## src/rtl/sv_trigger_pkg.sv

```systemverilog
// sv_trigger_pkg
//   Shared types and default widths for the trigger scheduler.
//   - trig_mode_t  : encoding of the i_mode input (11 behaves as OFF)
//   - trig_state_t : scheduler FSM states
//   - CNT_W_DEF / PLEN_W_DEF : default counter widths
package sv_trigger_pkg;

  localparam int unsigned CNT_W_DEF  = 32;
  localparam int unsigned PLEN_W_DEF = 16;

  typedef enum logic [1:0] {
    MODE_OFF     = 2'b00,
    MODE_EDGE    = 2'b01,
    MODE_FREERUN = 2'b10,
    MODE_OFF_ALT = 2'b11
  } trig_mode_t;

  typedef enum logic [1:0] {
    IDLE    = 2'b00,
    ARMED   = 2'b01,
    PULSE   = 2'b10,
    HOLDOFF = 2'b11
  } trig_state_t;

endpackage

```

## src/rtl/sv_trig_timer.sv

```systemverilog
// sv_trig_timer
//   Loadable down-counter with an expire flag.
//   Ports:
//     clk_i      : clock
//     rst_ni     : async active-low reset
//     load_i     : load load_val_i (has priority over counting)
//     load_val_i : value to load, in cycles
//     en_i       : count enable
//     expire_o   : high in the last counted cycle (count == 1 while enabled)
//   After expiring the counter parks at zero until the next load.
module sv_trig_timer #(
  parameter int unsigned W = 32
) (
  input  logic         clk_i,
  input  logic         rst_ni,
  input  logic         load_i,
  input  logic [W-1:0] load_val_i,
  input  logic         en_i,
  output logic         expire_o
);

  logic [W-1:0] cnt_q;

  always_ff @(posedge clk_i or negedge rst_ni) begin
    if (!rst_ni) begin
      cnt_q <= '0;
    end else if (load_i) begin
      cnt_q <= load_val_i;
    end else if (en_i && (cnt_q != '0)) begin
      cnt_q <= cnt_q - 1'b1;
    end
  end

  assign expire_o = en_i && (cnt_q == W'(1));

endmodule

```

## src/rtl/sv_trigger_ctrl.sv

```systemverilog
// sv_trigger_ctrl
//   Trigger scheduler: shapes edge or free-run requests into pulses of a
//   programmed width, with holdoff between pulses, burst limit and drops
//   while the sensor is busy.
//   Ports:
//     i_clk, i_aresetn : clock, async active-low reset
//     i_trig           : synced trigger level (EDGE mode uses its rising edge)
//     i_mode           : 00 OFF, 01 EDGE, 10 FREERUN, 11 OFF
//     i_period         : FREERUN request spacing in cycles
//     i_pulse_len      : pulse high time in cycles (0 behaves as 1)
//     i_holdoff        : low cycles forced after each pulse
//     i_burst_len      : pulses per run, 0 = unlimited
//     i_start, i_stop  : single-cycle run control
//     i_sensor_busy    : requests seen while high are discarded
//     o_trigger        : shaped pulse (registered)
//     o_active         : run in progress
//     o_done           : single-cycle pulse when a run ends
//     o_pulse_cnt      : pulses issued this run (saturating)
//     o_drop_cnt       : discarded requests (only with TRIG_DROP_CNT_EN)
//     o_state          : current FSM state, for debug/observation
//   Build option: define TRIG_DROP_CNT_EN to add the o_drop_cnt counter.
//   Control protocol: i_start/i_stop are sampled every cycle as one-cycle
//   strobes; there is no back-pressure. i_start is honoured only in IDLE
//   with a non-OFF mode, and i_stop wins when both are high.
module sv_trigger_ctrl
  import sv_trigger_pkg::*;
#(
  parameter int unsigned CNT_W  = CNT_W_DEF,
  parameter int unsigned PLEN_W = PLEN_W_DEF
) (
  input  logic              i_clk,
  input  logic              i_aresetn,
  input  logic              i_trig,
  input  logic [1:0]        i_mode,
  input  logic [CNT_W-1:0]  i_period,
  input  logic [PLEN_W-1:0] i_pulse_len,
  input  logic [CNT_W-1:0]  i_holdoff,
  input  logic [PLEN_W-1:0] i_burst_len,
  input  logic              i_start,
  input  logic              i_stop,
  input  logic              i_sensor_busy,
  output logic              o_trigger,
  output logic              o_active,
  output logic              o_done,
  output logic [PLEN_W-1:0] o_pulse_cnt,
`ifdef TRIG_DROP_CNT_EN
  output logic [PLEN_W-1:0] o_drop_cnt,
`endif
  output trig_state_t       o_state
);

  trig_state_t       state_q, state_d;
  logic              trig_prev_q;
  logic              freerun_q;
  logic [CNT_W-1:0]  period_q;
  logic [CNT_W-1:0]  holdoff_q;
  logic [PLEN_W-1:0] plen_q;
  logic [PLEN_W-1:0] burst_q;
  logic [PLEN_W-1:0] pulse_cnt_q;
  logic              trigger_q;
  logic              done_q;
  logic              tick_pend_q;
  logic              stop_pend_q;

  trig_mode_t        mode_in;
  logic              start_ok;
  logic              trig_edge;
  logic              req;
  logic              burst_hit;
  logic              accept_start;
  logic              pulse_start;
  logic              consume;
  logic              pw_load;
  logic [CNT_W-1:0]  pw_val;
  logic              per_load;
  logic [CNT_W-1:0]  per_val;
  logic              pw_expire;
  logic              per_expire;

  assign mode_in   = trig_mode_t'(i_mode);
  assign start_ok  = i_start && !i_stop &&
                     ((mode_in == MODE_EDGE) || (mode_in == MODE_FREERUN));
  assign trig_edge = i_trig && !trig_prev_q;
  // A free-run tick that lands in PULSE/HOLDOFF is held in tick_pend_q and
  // served on the first ARMED cycle, which stretches the spacing.
  assign req       = freerun_q ? (per_expire || tick_pend_q) : trig_edge;
  assign burst_hit = (burst_q != '0) && (pulse_cnt_q == burst_q);

  // Pulse width and holdoff never overlap, so one timer serves both.
  sv_trig_timer #(.W(CNT_W)) u_pw_timer (
    .clk_i      (i_clk),
    .rst_ni     (i_aresetn),
    .load_i     (pw_load),
    .load_val_i (pw_val),
    .en_i       ((state_q == PULSE) || (state_q == HOLDOFF)),
    .expire_o   (pw_expire)
  );

  // Reloaded whenever a free-run request is consumed (issued or dropped);
  // loaded with 1 at start so the first request falls in the first ARMED cycle.
  sv_trig_timer #(.W(CNT_W)) u_period_timer (
    .clk_i      (i_clk),
    .rst_ni     (i_aresetn),
    .load_i     (per_load),
    .load_val_i (per_val),
    .en_i       ((state_q != IDLE) && freerun_q),
    .expire_o   (per_expire)
  );

  always_comb begin
    state_d      = state_q;
    accept_start = 1'b0;
    pulse_start  = 1'b0;
    consume      = 1'b0;
    pw_load      = 1'b0;
    pw_val       = '0;
    per_load     = 1'b0;
    per_val      = period_q;
    case (state_q)
      IDLE: begin
        if (start_ok) begin
          state_d      = ARMED;
          accept_start = 1'b1;
          per_load     = 1'b1;
          per_val      = CNT_W'(1);
        end
      end
      ARMED: begin
        if (i_stop) begin
          state_d = IDLE;
        end else if (req) begin
          consume  = 1'b1;
          per_load = freerun_q;
          if (!i_sensor_busy) begin
            state_d     = PULSE;
            pulse_start = 1'b1;
            pw_load     = 1'b1;
            pw_val      = CNT_W'(plen_q);
          end
        end
      end
      PULSE: begin
        // A stop during the pulse is remembered so the pulse keeps full width.
        if (pw_expire) begin
          if (stop_pend_q || i_stop || burst_hit) begin
            state_d = IDLE;
          end else if (holdoff_q != '0) begin
            state_d = HOLDOFF;
            pw_load = 1'b1;
            pw_val  = holdoff_q;
          end else begin
            state_d = ARMED;
          end
        end
      end
      HOLDOFF: begin
        if (i_stop) begin
          state_d = IDLE;
        end else if (pw_expire) begin
          state_d = ARMED;
        end
      end
      default: state_d = IDLE;
    endcase
  end

  always_ff @(posedge i_clk or negedge i_aresetn) begin
    if (!i_aresetn) begin
      state_q     <= IDLE;
      trig_prev_q <= 1'b0;
      freerun_q   <= 1'b0;
      period_q    <= '0;
      holdoff_q   <= '0;
      plen_q      <= '0;
      burst_q     <= '0;
      pulse_cnt_q <= '0;
      trigger_q   <= 1'b0;
      done_q      <= 1'b0;
      tick_pend_q <= 1'b0;
      stop_pend_q <= 1'b0;
    end else begin
      state_q     <= state_d;
      trig_prev_q <= i_trig;
      trigger_q   <= (state_d == PULSE);
      done_q      <= (state_q != IDLE) && (state_d == IDLE);

      if (accept_start) begin
        freerun_q <= (mode_in == MODE_FREERUN);
        period_q  <= (i_period == '0) ? CNT_W'(1) : i_period;
        plen_q    <= (i_pulse_len == '0) ? PLEN_W'(1) : i_pulse_len;
        holdoff_q <= i_holdoff;
        burst_q   <= i_burst_len;
      end

      if (accept_start) begin
        pulse_cnt_q <= '0;
      end else if (pulse_start && (pulse_cnt_q != '1)) begin
        pulse_cnt_q <= pulse_cnt_q + 1'b1;
      end

      if ((state_d == IDLE) || accept_start || consume) begin
        tick_pend_q <= 1'b0;
      end else if (per_expire && (state_q != ARMED)) begin
        tick_pend_q <= 1'b1;
      end

      if (state_d == IDLE) begin
        stop_pend_q <= 1'b0;
      end else if (i_stop && (state_q == PULSE)) begin
        stop_pend_q <= 1'b1;
      end
    end
  end

`ifdef TRIG_DROP_CNT_EN
  logic              drop;
  logic [PLEN_W-1:0] drop_cnt_q;

  // Drops are only counted while the run continues; a request coinciding
  // with the run ending is simply lost with the run.
  always_comb begin
    drop = 1'b0;
    if (state_d != IDLE) begin
      if ((state_q == ARMED) && req && i_sensor_busy) begin
        drop = 1'b1;
      end
      if (!freerun_q && trig_edge && ((state_q == PULSE) || (state_q == HOLDOFF))) begin
        drop = 1'b1;
      end
    end
  end

  always_ff @(posedge i_clk or negedge i_aresetn) begin
    if (!i_aresetn) begin
      drop_cnt_q <= '0;
    end else if (accept_start) begin
      drop_cnt_q <= '0;
    end else if (drop && (drop_cnt_q != '1)) begin
      drop_cnt_q <= drop_cnt_q + 1'b1;
    end
  end

  assign o_drop_cnt = drop_cnt_q;
`endif

  assign o_trigger   = trigger_q;
  assign o_active    = (state_q != IDLE);
  assign o_done      = done_q;
  assign o_pulse_cnt = pulse_cnt_q;
  assign o_state     = state_q;

endmodule

```

## config.mk

```make
export PLATFORM = asap7
export DESIGN_NAME = sv_trigger_ctrl
export DESIGN_NICKNAME = d
export VERILOG_FILES = /design/src/rtl/sv_trigger_pkg.sv /design/src/rtl/sv_trig_timer.sv /design/src/rtl/sv_trigger_ctrl.sv
export SDC_FILE = /design/constraint.sdc
export NUM_CORES = 1
export LEC_CHECK = 0
export ABC_AREA = 1
export ABC_CLOCK_PERIOD_IN_PS = 683
export BUFFER_PORTS_ARGS = -buffer_cell BUFx3_ASAP7_75t_R
export CAP_MARGIN = 20
export CORE_MARGIN = 1
export CORE_UTILIZATION = 31
export CORNER = WC
export DETAILED_ROUTE_END_ITERATION = 10
export GPL_TIMING_DRIVEN = 0
export PLACE_DENSITY = 0.6
export SETUP_SLACK_MARGIN = 5.0
export SLEW_MARGIN = 5
export SYNTH_ARGS = -nofsm -noshare
export SYNTH_HDL_FRONTEND = slang
export SYNTH_SLANG_ARGS = --single-unit
```

## constraint.sdc

```tcl
# times in ps, capacitances in fF
create_clock -name i_clk -period 683 [get_ports i_clk]
set_input_delay 0 -clock i_clk [delete_from_list [all_inputs] [get_ports i_clk]]
set_output_delay 0 -clock i_clk [all_outputs]
set_load 3 [all_outputs]
```

==> results.toml, run 1 <==
[clock_tree]
clock_sinks = 184
clock_latency_ps = 121
cts_buffers = 17
root_buffer = "BUFx8"
cts.path.max_buffers = 2
cts_setup_buffers = 0
ctsHoldBuffers = 329
htreeDepth = 4
clkTransAtPathRegs_ps = 21
tritoncts = "done"

[floorplanning]
die_h_um = 24.9
pin_count = 125
rows = 84
die_w_um = 24.9
core_area_um2 = 518
die_area_um2 = 619
initial_core_util_pct = 31.3

[status]
status = "complete, no violations"

[worst_setup_path]
endpoint = "u_pw_timer.cnt_q[27]$_DFFE_PN0P_"
slowest_delay_ps = 123
reg2reg_to = "u_pw_timer.cnt_q[27]$_DFFE_PN0P_"
crit_top_cell = "NAND2x2"
cp_cell_sequence = "XOR2x2 -> NOR2x1 -> AND3x1 -> NAND2x1 -> NOR3x1 -> NOR2x2 -> NAND2x2 -> NAND2x2 -> INVx4 -> BUFx3 -> AOI21x1 -> OAI21x1"
endpoint_kind = "flip-flop"
reg2reg_slack_ps = 46
worst-path-max-fanout = 10
cp.arrival_ps = 715
start_kind = "flip-flop"
r2r_start = "o_pulse_cnt[12]$_DFFE_PN0P_"
critPathKind = "flip-flop to flip-flop"
required_ps = 761
critPathLaunch = "o_pulse_cnt[12]$_DFFE_PN0P_"
r2r_cells = 12
slowest_stage = "DFFASRHQNx1"

[routing]
post_drt_wl_per_cell_um = 2.11
wl_m3_um = 2200
drtIter0Drc = 241
vias = 13300
route.detailed.drc = 0
drt_first_pass_iters = 4
dr_wl_m4_um = 325
via_per_inst = 6.52
postRouteAntennaNets = 0
wl_m2_um = 1660
wl_um = 4300

[synthesis]
yosys_warnings = 1
netlist_area_um2 = 162
synth-seq-cells = 184
syn_inst = 1132
ys_async_sr_fraction_pct = 100
yosysSeqAreaShare_pct = 43.0
yosysUniqueCellTypes = 37
synth_flop_cell = "DFFASRHQNx1"
syn_area_per_cell_um2 = 0.143

[finish]
finish.net_count = 1958
diodes = 0
areaGrowthSynthToFinish_pct = 38.0
drive_gt1_share_pct = 39.7

[sta]
rsz0062_at_grt = "no"
fin_setup_tns_ps = 0
setup_viol = 0
slew-limit-headroom_pct = 50.9
slew_violations = 0
tightest_slew_ps = 157
fmax_ghz = 1.57
fin_skew_ps = 13.4
timing.final.crit_share_pct = 93.3
min_period_ps = 637
hold_viol = 0

[global_route]
grt_pass1_vias = 12400
overflow = 0
track_usage_pct = 8.43
grt_max_degree = 59
grt_pass1_wl_um = 6530

[job]
drv_cap = 0

[power]
p_leak_nw = 2630
power.density_mw_per_mm2 = 3740
p_total_w = 0.000837
vdd_drop_max_v = 0.00154

[place]
hpwl_um = 3040
gp_congestion = 0.557
io_buffers = 124

[min_path]
worst_hold_path_type = "input pin to async pin"
## cells in the final DEF (no fill, tap or decap), types with 4 or more instances in the layout
master,count
NAND3x1,16
OR3x1,17
BUFx16f,16
NOR3x1,16
OAI21x1,63
BUFx6f,6
INVx3,4
BUFx2,423
DFFASRHQNx1,184
OA21x2,17
NAND2x2,11
INVx1,87
OAI22x1,19
NOR2x1,191
NAND2x1,61
INVx4,5
XNOR2x2,13
AND4x1,35
TIEHIx1,184
AND3x1,52
BUFx4f,5
AO21x1,133
AOI21x1,43
XOR2x2,37
AND2x2,35
BUFx3,137
OR4x1,15
NOR2x2,5
## how the worst min path moves through the flow
stage / end / slack, ps / cells after the start / start
after floorplan: burst_q[0]$_DFFE_PN0P_ / -28 / 0 / i_aresetn
after global placement: trig_prev_q$_DFF_PN0_ / 11 / 1 / i_trig
after detailed placement: u_pw_timer.cnt_q[8]$_DFFE_PN0P_ / 8 / 1 / i_aresetn
after CTS: burst_q[2]$_DFFE_PN0P_ / -18 / 5 / i_burst_len[2]
after global routing: holdoff_q[12]$_DFFE_PN0P_ / 5 / 6 / i_aresetn
final: holdoff_q[14]$_DFFE_PN0P_ / 0.4 / 6 / i_aresetn
## state kept, by name, indices dropped and copies added (netlist names), 2 cells and up
name,cells
burst_q,16
holdoff_q,32
o_pulse_cnt,16
o_state,2
period_q,32
plen_q,16
u_period_timer.cnt_q,32
u_pw_timer.cnt_q,32
## cell type report
type                    count  area (um2)
tie cells                 184        8.05
repair buffers            520        41.0
flip-flops and latches    184        69.8
clock buffers              17        5.31
clock inverters            15        2.41
plain buffers              55        4.80
multi-input cells         798        83.4
well taps                 168        4.90
inverters                  94        4.30
fillers                  2536         294
## cells by family (layout without fill, tap and decap cells)
| logic type | after synthesis | count (layout) | synth area share (%) |
|---|---|---|---|
| AO/OA/AOI/OAI | 281 | 281 | 18.1 |
| XOR/XNOR | 51 | 51 | 5.05 |
| buffers and inverters | 149 | 701 | 5.61 |
| flip-flops | 184 | 184 | 43.0 |
| other | 1 | 184 | 0.0269 |
| AND/OR/NAND/NOR | 466 | 466 | 28.2 |
## routing by layer
layer | track usage [%] | share of wire, %
M2 | 19.1 | 39
M3 | 17.6 | 51
M4 | 2.15 | 7.6
M5 | 2.15 | 2.8
M6 | 0 | 0
M7 | 0 | 0
## stage by stage
step / instances / util (%) / hold WS, ps / cell area, um2 / worst slack, ps
after floorplan: 1315 / - / -28.2 / 170 / 116
after global placement: 1607 / 35.9 / 10.8 / 186 / 57.4
after detailed placement: 1610 / 36.2 / 7.60 / 187 / 54.0
after CTS: 1971 / 42.3 / -17.9 / 219 / 49.8
after global routing: 2035 / 43.2 / 4.79 / 224 / 26.6
final: 2035 / 43.2 / 0.443 / 224 / 45.8
## synth_stat cells, types with 2 or more instances
master | number | area (um2)
OAI21x1 | 63 | 7.35
NAND3x2 | 2 | 0.583
INVx1 | 87 | 3.81
BUFx4f | 5 | 0.583
OR4x1 | 15 | 1.53
BUFx2 | 31 | 2.26
NOR2x2 | 5 | 0.729
OA21x2 | 17 | 1.74
INVx3 | 2 | 0.146
INVx2 | 3 | 0.175
AND3x4 | 3 | 0.612
AND5x1 | 2 | 0.233
NAND2x1 | 61 | 5.34
AO21x1 | 133 | 11.6
NOR2x1 | 191 | 16.7
AND4x1 | 35 | 3.57
AND3x1 | 52 | 4.55
OR3x1 | 17 | 1.49
BUFx3 | 14 | 1.22
NAND2x2 | 11 | 1.60
OR5x1 | 3 | 0.350
XNOR2x2 | 13 | 2.08
AOI21x1 | 43 | 5.02
OAI22x1 | 19 | 2.77
BUFx6f | 5 | 0.729
INVx4 | 2 | 0.175
NAND3x1 | 16 | 2.57
DFFASRHQNx1 | 184 | 69.8
AND2x4 | 2 | 0.292
AOI211x1 | 2 | 0.350
NOR3x1 | 16 | 2.57
XOR2x2 | 37 | 5.93
AND2x2 | 35 | 3.06
AOI22x1 | 2 | 0.292
OA22x2 | 2 | 0.292
## power by group
part | internal [W] | switching [W]
logic | 0.000149 | 0.000108
clock network | 0.000143 | 0.000118
registers | 0.000270 | 0.0000470
## worst max-delay path, delay by kind of cell, from the launching register on
family / cells / cell delay, ps
buffers and inverters: 2 / 94
XOR/XNOR: 1 / 61
flip-flops: 1 / 123
AND/OR/NAND/NOR: 7 / 269
AO/OA/AOI/OAI: 2 / 42
Note: power is estimated with default switching activity, not from simulation.
==> run 2: changes to the inputs <==
Settings changed: CTS_CLUSTER_DIAMETER from default to 10, MAX_ROUTING_LAYER from default to M5.
==> run 2 against run 1 <==
Effect of this change:
- maximum frequency about the same
- critical path depth unchanged
- design area unchanged
- cell count unchanged
==> results.toml, run 2 (synthesized netlist as in run 1, its figures left out) <==
[routing]
wl_um = 4310
wl_m3_um = 2200
post_drt_wl_per_cell_um = 2.12
top_layer_used = "M5"
drtIter0Drc = 230
dr_wl_m4_um = 312
route.detailed.drc = 0
wl_m2_um = 1680
via_per_inst = 6.51
postRouteAntennaNets = 0
vias = 13300
drt_first_pass_iters = 4

[worst_setup_path]
required_ps = 761
r2r_cells = 12
slowest_stage = "DFFASRHQNx1"
start_kind = "flip-flop"
r2r_start = "o_pulse_cnt[12]$_DFFE_PN0P_"
crit_top_cell = "NAND2x2"
slowest_delay_ps = 124
worst-path-max-fanout = 10
path_delay_family = "simple AND/OR/NAND/NOR gates"
endpoint_kind = "flip-flop"
path_buf_inv = 2
cp.arrival_ps = 715
cp_cell_sequence = "XOR2x2 -> NOR2x1 -> AND3x1 -> NAND2x1 -> NOR3x1 -> NOR2x2 -> NAND2x2 -> NAND2x2 -> INVx4 -> BUFx3 -> AOI21x1 -> OAI21x1"
reg2reg_slack_ps = 46
reg2reg_to = "u_pw_timer.cnt_q[27]$_DFFE_PN0P_"
critPathKind = "flip-flop to flip-flop"

[clock_tree]
clock_sinks = 184
cts_buffers = 17
tritoncts = "done"
htreeDepth = 4
root_buffer = "BUFx8"
clock_latency_ps = 121
cts.path.max_buffers = 2
clkTransAtPathRegs_ps = 21

[global_route]
grt_pass1_vias = 12400
grt_max_degree = 59
grt_pass1_wl_um = 6540
overflow = 0
track_usage_pct = 11.0

[power]
power.density_mw_per_mm2 = 3740
p_leak_nw = 2630
p_total_w = 0.000837
vdd_drop_max_v = 0.00154

[status]
status = "complete, no violations"

[floorplanning]
core_area_um2 = 518
initial_core_util_pct = 31.3
die_area_um2 = 619
rows = 84
pin_count = 125
die_w_um = 24.9
die_h_um = 24.9

[place]
io_buffers = 124
post_dp_cell_area_um2 = 187
hpwl_um = 3040
pre_cts_slack_ps = 53.9
gp_congestion = 0.613

[sta]
slew_violations = 0
setup_viol = 0
slew-limit-headroom_pct = 50.8
worst_slack_ps = 45.9
hold_viol = 0
timing.final.crit_share_pct = 93.3
fmax_ghz = 1.57
fin_setup_tns_ps = 0
tightest_slew_ps = 157
fin_skew_ps = 13.6
rsz0062_at_grt = "no"
min_period_ps = 637

[finish]
final_common_cell = "BUFx2"
regArea_um2 = 69.8
finish.instance_area_um2 = 224
layout_common_cells = "423 x BUFx2, 191 x NOR2x1, 184 x DFFASRHQNx1, 184 x TIEHIx1, 137 x BUFx3"
areaGrowthSynthToFinish_pct = 38.0
drive_gt1_share_pct = 39.7
diodes = 0
multi_input_area_um2 = 83.4
num-fill-cells = 2534
finish.net_count = 1958

[job]
drv_cap = 0

[min_path]
worst_hold_path_type = "input pin to async pin"
==> run 2: cell counts in the layout (fill, tap and decap cells not counted) <==
Identical to the previous run, type by type.
==> run 2: metal layers <==
layer,up-vias,global-route usage [%]
M7,-,-
M6,0,-
M5,0,2.13
M4,112,2.02
M3,637,17.6
M2,7460,19.2
M1,5041,-
==> run 2: final cells by class <==
class                      count  share of cell area [%]
multi-input combinational    798                    37.3
sequential                   184                    31.1
timing repair buffer         520                    18.3
tie                          184                    3.59
clock buffer                  17                    2.37
tap                          168                    2.19
buffer                        55                    2.14
inverter                      94                    1.92
clock inverter                15                    1.07
==> run 2: how the worst max path moves through the flow <==
stage	startpoint	endpoint	slack, ps	cells past startpoint
final	o_pulse_cnt[12]$_DFFE_PN0P_	u_pw_timer.cnt_q[27]$_DFFE_PN0P_	46	12
after global routing	o_pulse_cnt[12]$_DFFE_PN0P_	u_pw_timer.cnt_q[27]$_DFFE_PN0P_	27	12
after CTS	o_pulse_cnt[12]$_DFFE_PN0P_	u_pw_timer.cnt_q[21]$_DFFE_PN0P_	50	12
after detailed placement	o_pulse_cnt[12]$_DFFE_PN0P_	u_pw_timer.cnt_q[21]$_DFFE_PN0P_	54	12
after global placement	o_pulse_cnt[12]$_DFFE_PN0P_	u_pw_timer.cnt_q[21]$_DFFE_PN0P_	57	12
after floorplan	o_pulse_cnt[0]$_DFFE_PN0P_	o_pulse_cnt[7]$_DFFE_PN0P_	116	11
==> run 2: worst reg2reg max path, stage by stage, from the launching register on <==
cell and delay, ps:
DFFASRHQNx1 124, XOR2x2 61, NOR2x1 22, AND3x1 42, NAND2x1 18, NOR3x1 45
NOR2x2 66, NAND2x2 41, NAND2x2 36, INVx4 38, BUFx3 58, AOI21x1 29
OAI21x1 15
==> run 2: where the power goes <==
part / internal (W) / switching, W / total [W]
logic: 0.000149 / 0.000107 / 0.000258
registers: 0.000270 / 0.0000470 / 0.000317
clock network: 0.000143 / 0.000118 / 0.000262
total: 0.000562 / 0.000273 / 0.000837
==> run 2: per-stage QoR <==
step                      utilization, %  hold WS [ps]  cells
after floorplan                        -         -28.2   1315
after global placement              35.9          10.8   1607
after detailed placement            36.2          7.63   1610
after CTS                           42.3         -18.0   1971
after global routing                43.2          4.93   2035
final                               43.2          3.38   2035
==> run 2: timing repair <==
action                    CTS  global route
hold buffers              329            64
hold endpoints to repair  247            65
setup buffers               0             0
==> run 3: changes to the inputs <==
Settings changed: CORE_MARGIN 1 to 1.5.
==> run 3 against run 2 <==
Effect of this change:
- global-route usage is 0.77 points lower
- worst hold slack worse by 0.87 ps
- first-iteration DRC count rose by 8.3%
- maximum frequency rose by 0.49%
- clock skew shrank 1.5 ps
- cell count is 0.25% lower
- combinational power hardly changed
- core utilization about the same
- sequential power about the same
- setup slack better by 3.1 ps
- clock power rose by 3%
- critical path type unchanged
- highest routed layer unchanged
==> results.toml, run 3 (synthesized netlist as in run 1, its figures left out) <==
[finish]
final_util_pct = 43.2
diodes = 0
num-fill-cells = 2555
areaGrowthSynthToFinish_pct = 37.9
layout_common_cells = "419 x BUFx2, 191 x NOR2x1, 184 x DFFASRHQNx1, 184 x TIEHIx1, 137 x BUFx3"
finish.net_count = 1953
final_common_cell = "BUFx2"
finish.instance_area_um2 = 224
drive_gt1_share_pct = 39.5

[global_route]
grt_pass1_vias = 12400
overflow = 0
track_usage_pct = 10.2
grt_pass1_wl_um = 6690
grt_max_degree = 77

[clock_tree]
cts.path.max_buffers = 2
tritoncts = "done"
clock_sinks = 184
cts_setup_buffers = 0
cts_buffers = 17
htreeDepth = 4
clkTransAtPathRegs_ps = 27
clock_latency_ps = 121
root_buffer = "BUFx8"
ctsHoldBuffers = 329

[sta]
tightest_slew_ps = 147
slew-limit-headroom_pct = 54.0
setup_viol = 0
whs_ps = 2.51
slew_violations = 0
min_period_ps = 634
fin_skew_ps = 12.1
timing.final.crit_share_pct = 92.8
fmax_ghz = 1.58
worst_slack_ps = 49.0
rsz0062_at_grt = "no"
hold_viol = 0
fin_setup_tns_ps = 0

[worst_setup_path]
worst-path-max-fanout = 10
endpoint_kind = "flip-flop"
slowest_stage = "DFFASRHQNx1"
critPathLaunch = "o_pulse_cnt[12]$_DFFE_PN0P_"
cp_cell_sequence = "XOR2x2 -> NOR2x1 -> AND3x1 -> NAND2x1 -> NOR3x1 -> NOR2x2 -> NAND2x2 -> NAND2x2 -> INVx4 -> BUFx3 -> AOI21x1 -> OAI21x1"
critPathKind = "flip-flop to flip-flop"
start_kind = "flip-flop"
crit_top_cell = "NAND2x2"
slowest_delay_ps = 124
cp.arrival_ps = 717
r2r_start = "o_pulse_cnt[12]$_DFFE_PN0P_"
required_ps = 766

[min_path]
worst_hold_path_type = "input pin to async pin"

[job]
drv_cap = 0

[status]
status = "complete, no violations"

[power]
power.density_mw_per_mm2 = 3770
p_leak_nw = 2610
seq_power_share_pct = 37.6
p_sw_w = 0.000278
p_sw_share_pct = 32.9
p_int_w = 0.000564
p_clk_share_pct = 31.9
vdd_drop_max_v = 0.00162
combPwrFrac_pct = 30.5

[floorplanning]
die_area_um2 = 670
pin_count = 125
die_h_um = 25.9
die_w_um = 25.9
rows = 84
initial_core_util_pct = 31.3
core_area_um2 = 518

[place]
post_dp_cell_area_um2 = 187
gp_congestion = 0.624
io_buffers = 124
hpwl_um = 3140
pre_cts_slack_ps = 55.4

[routing]
route.detailed.drc = 0
drtIter0Drc = 249
wl_um = 4340
post_drt_wl_per_cell_um = 2.14
vias = 13100
postRouteAntennaNets = 0
via_per_inst = 6.46
drt_first_pass_iters = 4
run 3: cell types whose count changed in the layout (fill, tap and decap cells not counted), moves of 2 or more:
cell          before  now
INVx6              2    4
CKINVDCx8          2    0
CKINVDCx6p67       1    4
INVx5              3    1
BUFx2            423  419
INVx3              4    2
run 3: power by group through the flow:
stage	registers, W	logic, W	clock network [W]
floorplan	0.000313	0.000188	0
global placement	0.000323	0.000219	0
detailed placement	0.000321	0.000222	0
CTS	0.000317	0.000252	0.000271
global route	0.000321	0.000270	0.000280
finish	0.000317	0.000257	0.000269
run 3: metrics by stage:
step | instances | power [W]
6_report | 2030 | 0.000844
5_1_grt | 2030 | 0.000871
3_5_place_dp | 1609 | 0.000544
3_3_place_gp | 1607 | 0.000541
4_1_cts | 1970 | 0.000840
2_1_floorplan | 1315 | 0.000501
run 3: cell type report:
class                   count  area [um2]  area share, %
inverters                  94        4.30           1.92
flip-flops and latches    184        69.8           31.2
clock inverters            15        3.11           1.39
plain buffers              55        4.80           2.14
repair buffers            515        40.3           18.0
multi-input cells         798        83.4           37.3
tie cells                 184        8.05           3.59
well taps                 168        4.90           2.19
clock buffers              17        5.31           2.37
run 3: metal layers:
metal / up-vias / part of all wire (%) / wire length (um) / track usage, %
M1: 5031 / - / - / -
M2: 7347 / 38 / 1670 / 17.9
M3: 615 / 51 / 2230 / 16.5
M4: 113 / 7.2 / 313 / 1.75
M5: 0 / 2.9 / 128 / 1.92
M6: 0 / 0 / 0 / -
M7: - / 0 / 0 / -
run 3: path summary, 6_finish.rpt:
path                                                         to  slack (ps)  depth (start not counted)
setup / recovery               u_pw_timer.cnt_q[21]$_DFFE_PN0P_          49                         12
hold reg to reg                u_pw_timer.cnt_q[19]$_DFFE_PN0P_          80                          1
hold / removal                         holdoff_q[3]$_DFFE_PN0P_           3                          6
max in group asynchronous  u_period_timer.cnt_q[12]$_DFFE_PN0P_         434                          8
min in group i_clk                     period_q[20]$_DFFE_PN0P_           8                          6
setup reg to reg               u_pw_timer.cnt_q[21]$_DFFE_PN0P_          49                         12
run 3: worst max-delay path, delay by kind of cell (launching register included):
| kind | cells | cell delay [ps] |
|---|---|---|
| compound gates | 2 | 43 |
| xor+xnor | 1 | 61 |
| flops | 1 | 124 |
| simple gates | 7 | 266 |
| buf+inv | 2 | 95 |
